## src/rtl/uart_pkg.sv

```systemverilog
// Shared UART definitions: receiver/transmitter state encoding and default
// frame geometry.
package uart_pkg;

  localparam int UART_DATA_W       = 8;
  localparam int UART_CLKS_PER_BIT = 16;

  typedef enum logic [2:0] {
    S_IDLE   = 3'd0,
    S_START  = 3'd1,
    S_DATA   = 3'd2,
    S_PARITY = 3'd3,
    S_STOP   = 3'd4,
    S_BREAK  = 3'd5
  } uart_state_e;

endpackage

```

## src/rtl/uart_baud_cnt.sv

```systemverilog
// Baud counter: counts up from 0 and pulses tick on the last cycle of a half
// or full bit period, then restarts from 0.
module uart_baud_cnt
  import uart_pkg::*;
#(
  parameter int CLKS_PER_BIT = UART_CLKS_PER_BIT
) (
  input  logic clk,
  input  logic rst,
  input  logic clear,
  input  logic half,
  output logic tick
);

  localparam int CW = $clog2(CLKS_PER_BIT);
  localparam logic [CW-1:0] HALF_LAST = CW'(CLKS_PER_BIT / 2 - 1);
  localparam logic [CW-1:0] FULL_LAST = CW'(CLKS_PER_BIT - 1);

  logic [CW-1:0] cnt_q, cnt_d;

  assign tick = !clear && (cnt_q == (half ? HALF_LAST : FULL_LAST));

  always_comb begin
    cnt_d = cnt_q + CW'(1);
    if (clear || tick) cnt_d = '0;
  end

  always_ff @(posedge clk) begin
    if (!rst) cnt_q <= '0;
    else      cnt_q <= cnt_d;
  end

endmodule

```

## src/rtl/uart_rx_os.sv

```systemverilog
// Oversampling UART receiver with mid-bit sampling and break handling.
// Define UART_RX_PARITY_EN to add an even-parity bit between data and stop.
module uart_rx_os
  import uart_pkg::*;
#(
  parameter int CLKS_PER_BIT = UART_CLKS_PER_BIT,
  parameter int DATA_W       = UART_DATA_W
) (
  input  logic              clk,
  input  logic              rst,
  input  logic              rx,
  input  logic              rx_en,
  output logic [DATA_W-1:0] data_out,
  output logic              data_valid,
  output logic              frame_err,
  output logic              parity_err,
  output logic              busy
);

  localparam int IW = $clog2(DATA_W + 1);
  localparam logic [IW-1:0] LAST_IDX = IW'(DATA_W - 1);

  uart_state_e       state_q, state_d;
  logic              rx_meta_q, rx_meta_d, rx_s_q, rx_s_d;
  logic [IW-1:0]     bit_idx_q, bit_idx_d;
  logic [DATA_W-1:0] shift_q, shift_d, data_out_q, data_out_d;
  logic              data_valid_q, data_valid_d, frame_err_q, frame_err_d;
  logic              cnt_clear, cnt_half, cnt_tick;
`ifdef UART_RX_PARITY_EN
  logic              par_bad_q, par_bad_d, parity_err_q, parity_err_d;
`endif

  uart_baud_cnt #(.CLKS_PER_BIT(CLKS_PER_BIT)) u_baud (
    .clk   (clk),
    .rst   (rst),
    .clear (cnt_clear),
    .half  (cnt_half),
    .tick  (cnt_tick)
  );

  always_comb begin
    rx_meta_d    = rx;
    rx_s_d       = rx_meta_q;
    state_d      = state_q;
    bit_idx_d    = bit_idx_q;
    shift_d      = shift_q;
    data_out_d   = data_out_q;
    data_valid_d = 1'b0;
    frame_err_d  = 1'b0;
    cnt_clear    = 1'b0;
    cnt_half     = 1'b0;
`ifdef UART_RX_PARITY_EN
    par_bad_d    = par_bad_q;
    parity_err_d = 1'b0;
`endif
    case (state_q)
      S_IDLE: begin
        cnt_clear = 1'b1;
        bit_idx_d = '0;
        if (rx_en && !rx_s_q) state_d = S_START;
      end
      S_START: begin
        cnt_half = 1'b1;
        // A line that is high again at mid-start was only a glitch
        if (cnt_tick) state_d = rx_s_q ? S_IDLE : S_DATA;
      end
      S_DATA: begin
        if (cnt_tick) begin
          shift_d = {rx_s_q, shift_q[DATA_W-1:1]};
          if (bit_idx_q == LAST_IDX) begin
            bit_idx_d = '0;
`ifdef UART_RX_PARITY_EN
            state_d   = S_PARITY;
`else
            state_d   = S_STOP;
`endif
          end else begin
            bit_idx_d = bit_idx_q + IW'(1);
          end
        end
      end
`ifdef UART_RX_PARITY_EN
      S_PARITY: begin
        if (cnt_tick) begin
          par_bad_d = (^shift_q) ^ rx_s_q;
          state_d   = S_STOP;
        end
      end
`endif
      S_STOP: begin
        if (cnt_tick) begin
          if (!rx_s_q) begin
            frame_err_d = 1'b1;
            state_d     = S_BREAK;
          end else begin
`ifdef UART_RX_PARITY_EN
            if (par_bad_q) begin
              parity_err_d = 1'b1;
            end else begin
              data_out_d   = shift_q;
              data_valid_d = 1'b1;
            end
`else
            data_out_d   = shift_q;
            data_valid_d = 1'b1;
`endif
            state_d = S_IDLE;
          end
        end
      end
      S_BREAK: begin
        cnt_clear = 1'b1;
        if (rx_s_q) state_d = S_IDLE;
      end
      default: state_d = S_IDLE;
    endcase
  end

  always_ff @(posedge clk) begin
    if (!rst) begin
      state_q      <= S_IDLE;
      rx_meta_q    <= 1'b1;
      rx_s_q       <= 1'b1;
      bit_idx_q    <= '0;
      shift_q      <= '0;
      data_out_q   <= '0;
      data_valid_q <= 1'b0;
      frame_err_q  <= 1'b0;
`ifdef UART_RX_PARITY_EN
      par_bad_q    <= 1'b0;
      parity_err_q <= 1'b0;
`endif
    end else begin
      state_q      <= state_d;
      rx_meta_q    <= rx_meta_d;
      rx_s_q       <= rx_s_d;
      bit_idx_q    <= bit_idx_d;
      shift_q      <= shift_d;
      data_out_q   <= data_out_d;
      data_valid_q <= data_valid_d;
      frame_err_q  <= frame_err_d;
`ifdef UART_RX_PARITY_EN
      par_bad_q    <= par_bad_d;
      parity_err_q <= parity_err_d;
`endif
    end
  end

  assign data_out   = data_out_q;
  assign data_valid = data_valid_q;
  assign frame_err  = frame_err_q;
  assign busy       = (state_q != S_IDLE);
`ifdef UART_RX_PARITY_EN
  assign parity_err = parity_err_q;
`else
  assign parity_err = 1'b0;
`endif

endmodule

```

## config.mk

```make
export PLATFORM = ihp-sg13g2
export DESIGN_NAME = uart_rx_os
export DESIGN_NICKNAME = d
export VERILOG_FILES = /design/src/rtl/uart_pkg.sv /design/src/rtl/uart_baud_cnt.sv /design/src/rtl/uart_rx_os.sv
export SDC_FILE = /design/constraint.sdc
export NUM_CORES = 1
export LEC_CHECK = 0
export BUFFER_PORTS_ARGS = -buffer_cell sg13g2_buf_2
export CORE_ASPECT_RATIO = 1.2
export CORE_UTILIZATION = 55
export DETAILED_ROUTE_END_ITERATION = 6
export PLACE_DENSITY = 0.81
export SETUP_SLACK_MARGIN = 0.5
export SYNTH_ARGS = -nofsm -noshare
export SYNTH_HDL_FRONTEND = slang
export SYNTH_SLANG_ARGS = --single-unit
```

## constraint.sdc

```tcl
create_clock -name clk -period 2.6 [get_ports clk]
set_clock_uncertainty 0.15 [all_clocks]
set_input_delay 0.13 -clock clk [delete_from_list [all_inputs] [get_ports clk]]
set_output_delay 0.13 -clock clk [all_outputs]
set_load 0.02 [all_outputs]
```

==> results of run 1 <==
-- registers in the layout, indices dropped and copies added (netlist names) --
name,flops
bit_idx_q,4
shift_q,8
frame_err,1
rx_s_q,1
data_valid,1
u_baud.cnt_q,4
data_out,8
rx_meta_q,1
state_q,3
-- kinds of logic (layout without fill, tap and decap cells) --
family                 count (synthesis)  after routing  synth area share (%)
other                                  2             32                 0.513
AND/OR/NAND/NOR                       76             76                  24.9
multiplexers                          10             10                  6.41
flip-flops                            31             31                  53.6
XOR/XNOR                               2              2                  1.03
buffers and inverters                 13             40                  3.72
AO/OA/AOI/OAI                         24             24                  9.80
-- worst min-delay path, cell delays in order --
cell and delay, ns:
buf_2 0.07, a22oi_1 0.09, o21ai_1 0.07
-- power breakdown --
group / internal, uW / total, uW / switching [uW]
Clock: 127 / 236 / 109
Combinational: 7.22 / 24.4 / 17.1
Sequential: 644 / 646 / 1.47
Total: 779 / 906 / 127
-- area by class of cell --
class | count | area, um^2 | share of cell area (%)
clock buffer | 9 | 131 | 3.92
clock inverter | 1 | 5.44 | 0.163
inverter | 5 | 27.2 | 0.817
multi-input combinational | 112 | 1190 | 35.8
sequential | 31 | 1520 | 45.6
tie | 32 | 232 | 6.97
timing repair buffer | 25 | 225 | 6.75
-- through the flow --
stage / power (uW) / instances / instance area (um^2) / worst slack, ns
after floorplan: 668 / 188 / 3050 / 1.36
after global placement: 673 / 203 / 3160 / 1.25
after detailed placement: 674 / 203 / 3160 / 1.21
after CTS: 910 / 215 / 3330 / 1.19
after global routing: 934 / 215 / 3330 / 1.03
final: 906 / 215 / 3330 / 1.21
-- worst min-delay path by stage --
stage | end | cells after the start | start | slack [ns]
2_1_floorplan | rx_meta_q | 1 | rx | 0.08
5_1_grt | state_q[0] | 3 | rx_en | 0.03
4_1_cts | state_q[0] | 3 | rx_en | 0.02
6_report | state_q[0] | 3 | rx_en | 0.02
3_3_place_gp | rx_s_q | 1 | rx_meta_q | 0.11
3_5_place_dp | rx_s_q | 1 | rx_meta_q | 0.12
-- cells in the final DEF (no fill, tap or decap), types with 8 or more instances in the layout --
| cell | synthesis | routed |
|---|---|---|
| nand2_2 | 8 | 8 |
| buf_2 | 2 | 14 |
| dfrbpq_1 | 31 | 31 |
| a21oi_2 | 8 | 8 |
| buf_1 | 5 | 9 |
| tiehi | 1 | 31 |
| mux2_1 | 10 | 10 |
| buf_4 | 0 | 9 |
| nand2b_1 | 17 | 17 |
| and2_1 | 11 | 11 |
| nor2_1 | 12 | 12 |
| nand2_1 | 8 | 8 |
-- repair_timing --
item / 4_1_cts / 5_1_grt
hold buffers: 2 / 0
setup buffers: 0 / 0
hold endpoints to repair: 3 / 0
-- layer usage --
layer   up-vias  share of wire (%)  wire length (um)  GRT usage (%)
Metal1      638                  -                 -              -
Metal2      535                 57              2640           16.9
Metal3       51                 38              1740           8.62
Metal4        0                5.2               241          0.257
Metal5        -                  0                 0              0
==> impl_metrics.tcl, run 1 <==
set metrics [dict create \
    outcome "complete, no violations" \
    post-route-period-util_pct 53.4 \
    yosysTopAreaCell "dfrbpq_1" \
    crit_end "shift_q[1]" \
    timing.slew.headroom_pct 88.7 \
    synth_warnings 1 \
    crit_path_end_kind "flip-flop" \
    grt_max_degree 9 \
    drtIter0Drc 138 \
    cts.htree.levels 3 \
    holdWs_ns 0.0249 \
    synth_top_cell_area_share_pct 53.6 \
    wire_per_inst_um 21.5 \
    drc 0 \
    period_needed_ns 1.39 \
    seq_area_frac_synth_pct 53.6 \
    num_vias 1224 \
    drtAntennaViolNets 0 \
    cap_violations 0 \
    insertion_delay_ns 0.22 \
    crit_type "flip-flop to flip-flop" \
    path_cells "and4_1, nand3_1, buf_1, mux2_1, and2_1" \
    clockRootBuffer "buf_4" \
    reg2reg_slack_ns 1.21 \
    grt.total_usage_pct 6.20 \
    rsz0062_at_grt "no" \
    hpwl_um 3460 \
    portBuffers 14 \
    crit_fanout 8 \
    nets 220 \
    synth_flop_cell "dfrbpq_1" \
    tap_cells 0 \
    grt_overflow 0 \
    ys_ff_latch 31 \
    worst-path-buf-inv 1 \
    crit_arrival_ns 1.34 \
    antenna_cells 0 \
    syn_to_final_growth_pct 17.7 \
    max_stage_delay_ns 0.25 \
    vdd_drop_max_uv 1790 \
    reg2reg_depth 5 \
    fmax_mhz 721 \
    worst_pin_slew_ns 0.284 \
    clk_pin_slew_ns 0.04 \
    grt_pass1_wl_um 7390 \
    synth_area_per_cell_um2 17.9 \
    cp.required_ns 2.55 \
    routed_wl_um 4620 \
    r2r_end "shift_q[1]" \
    core_um2 4900 \
    cts_tree "built" \
    drive_gt1_share_pct 19.5 \
    drv_fanout 0 \
    cts_max_path_buffers 2 \
    cp-startpoint "u_baud.cnt_q[0]" \
    dieArea_um2 11400 \
    synthCells 158 \
    hp-class "input port to flip-flop" \
    netlist_area_um2 2830 \
    routabilityCongestion 0.462 \
    worst-path-stages 5 \
    crit_family "simple AND/OR/NAND/NOR gates" \
    worstSetupStartpointType "flip-flop" \
    powerDensity_nw_per_um2 272 \
    ctsResizeCount 0 \
    cts_made_buffers 9 \
    crit_slowest_cell "and4_1" \
    die_h_um 114 \
    dr.pass1.iters 4 \
    fillers 235 \
    yosys-top-cells-area "dfrbpq_1 (54%), mux2_1 (6.4%), nand2b_1 (5.4%), a21oi_2 (4.1%), and2_1 (3.5%)" \
    synthTopCellsByCount "dfrbpq_1 (31), nand2b_1 (17), nor2_1 (12), and2_1 (11), mux2_1 (10)" \
    fin_util_pct 68.0 \
    num_rows 20 \
    die_w_um 101 \
    p_leak_uw 0.113 \
    initial_core_util_pct 57.8 \
    via_per_inst 5.69 \
    io-pin-count 16 \
    ys_types 29 \
    fin_setup_tns_ns 0 \
    clock-sinks 31 \
    grt_pass1_vias 1218 \
    synth_most_common_cell "dfrbpq_1" \
    grt_antenna_before_repair 0 \
    hold_violations 0 \
    r2r-start "u_baud.cnt_q[0]" \
    report.final.setup_viol 0 \
    slew_viol_final 0 \
]
(Power assumes the default switching activity.)
==> inputs of run 2 (changes only) <==
--- a/config.mk
+++ b/config.mk
@@ -7,7 +7,7 @@
 export LEC_CHECK = 0
 export BUFFER_PORTS_ARGS = -buffer_cell sg13g2_buf_2
 export CORE_ASPECT_RATIO = 1.2
-export CORE_UTILIZATION = 55
+export CORE_UTILIZATION = 52
 export DETAILED_ROUTE_END_ITERATION = 6
 export PLACE_DENSITY = 0.81
 export SETUP_SLACK_MARGIN = 0.5
==> constraint.sdc (replaced) <==
create_clock -name clk -period 1.15 [get_ports clk]
set_clock_uncertainty 0.15 [all_clocks]
set_input_delay 0.0575 -clock clk [delete_from_list [all_inputs] [get_ports clk]]
set_output_delay 0.0575 -clock clk [all_outputs]
set_load 0.02 [all_outputs]
==> impl_metrics.tcl, run 2 (same netlist as run 1, synthesis figures left out) <==
set metrics [dict create \
    reg2reg_depth 7 \
    crit_fanout 4 \
    final_cell_mix "tiehi (31), buf_1 (30), dfrbpq_2 (17)" \
    io-pin-count 16 \
    grt_overflow 0 \
    initial_core_util_pct 53.5 \
    core_um2 5300 \
    num_rows 21 \
    cap_violations 0 \
    ff_latch_area_um2 1550 \
    clock-sinks 31 \
    wire_per_inst_um 21.2 \
    p_leak_uw 0.120 \
    outcome "finished, violations left" \
    syn_to_final_growth_pct 36.6 \
    violations "negative hold slack, negative setup slack" \
    die_h_um 116 \
    grt_pass1_wl_um 8120 \
    report.final.setup_viol 13 \
    rsz0062_at_grt "yes" \
    cp.required_ns 1.10 \
    grt_antenna_before_repair 0 \
    routabilityCongestion 0.470 \
    cts_max_path_buffers 2 \
    nets 250 \
    crit_path_end_kind "flip-flop" \
    cts_hold_buf 1 \
    worstSetupStartpointType "flip-flop" \
    cts_made_buffers 9 \
    drv_fanout 0 \
    powerDensity_nw_per_um2 551 \
    hpwl_um 3540 \
    vdd_drop_max_uv 6460 \
    tap_cells 0 \
    final_common_cell "tiehi" \
    fin_setup_tns_ns -0.207 \
    antenna_cells 0 \
    crit_end "bit_idx_q[3]" \
    post-route-period-util_pct 104 \
    clk_pin_slew_ns 0.04 \
    holdWs_ns -0.0357 \
    hold_violations 7 \
    via_per_inst 5.59 \
    timing.slew.headroom_pct 91.7 \
    cts.htree.levels 3 \
    clockRootBuffer "buf_4" \
    grt.total_usage_pct 6.27 \
    portBuffers 14 \
    dpl_cell_area_um2 3260 \
    die_w_um 102 \
    cts_tree "built" \
    slew_viol_final 0 \
    r2r_end "bit_idx_q[3]" \
    dr.pass1.iters 4 \
    num_vias 1397 \
    fillers 226 \
    routed_wl_um 5310 \
    worst_pin_slew_ns 0.208 \
    grt_pass1_vias 1351 \
    reg2reg_slack_ns -0.05 \
    drc 0 \
    fin_ws_ns -0.0483 \
    fmax_mhz 835 \
    power_uw 2130 \
    design_area_um2 3870 \
    dieArea_um2 11900 \
    multiInputGateArea_um2 1240 \
    grt_max_degree 9 \
    crit_arrival_ns 1.15 \
    drtAntennaViolNets 0 \
    period_needed_ns 1.20 \
    cp-startpoint "u_baud.cnt_q[3]" \
    hp-class "input port to flip-flop" \
    r2r-start "u_baud.cnt_q[3]" \
    insertion_delay_ns 0.22 \
    crit_type "flip-flop to flip-flop" \
    drive_gt1_share_pct 34.0 \
    drtIter0Drc 92 \
]
[run 2: cell types whose count changed in the layout (fill, tap and decap cells not counted), moves of 6 or more]
| cell | change |
|---|---|
| buf_8 | +12 |
| buf_1 | +21 |
| nor2_1 | -6 |
| dfrbpq_1 | -17 |
| nor2_2 | +6 |
| dfrbpq_2 | +17 |
[run 2: worst min-delay path by stage]
stage	start	to	slack, ns	cells past startpoint
after global placement	rx	rx_meta_q	0.07	2
final	rst	data_out[7]	-0.04	3
after global routing	rst	data_out[7]	-0.04	3
after CTS	rx_en	state_q[0]	-0.08	3
after floorplan	rx	rx_meta_q	0.004	1
after detailed placement	rx	rx_meta_q	0.07	2
[run 2: area by class of cell]
cell class	count	area share [%]
flip-flops and latches	31	40.0
multi-input cells	112	32.1
repair buffers	55	16.7
tie cells	32	6.00
clock buffers	14	4.31
inverters	5	0.703
clock inverters	1	0.141
[run 2: stage by stage]
step	utilization (%)	cells	hold WS (ns)	setup slack, ns
3_5_place_dp	61.5	212	0.0699	0.00144
4_1_cts	70.1	241	-0.0762	0.0163
6_report	73.1	250	-0.0357	-0.0483
3_3_place_gp	61.5	212	0.0704	-0.0138
5_1_grt	73.1	250	-0.0363	-0.0874
2_1_floorplan	-	188	0.00425	-0.0595
[run 2: layer usage]
metal	routed length, um	global-route usage, %
Metal2	3200	19.0
Metal4	400	0.777
Metal3	1690	7.10
Metal5	19	0
[run 2: critical path, cell delays in order (launching register included)]
cell and delay, ns:
dfrbpq_2 0.20, and4_1 0.20, buf_1 0.08, buf_2 0.09, nand3_1 0.11, buf_2 0.12, nor3_2 0.07, nor2_1 0.06
[run 2: repair_timing]
action | in CTS | in global routing
resized for setup | 28 | 17
hold endpoints to repair | 10 | 7
pin swaps | 6 | 4
setup buffers | 13 | 9
setup endpoints to repair | 41 | 40
[run 2: power by group]
group | total (uW) | switching, uW | internal (uW)
logic | 65.7 | 43.9 | 21.8
registers | 1460 | 1.97 | 1460
clock network | 608 | 271 | 337
total | 2130 | 317 | 1820
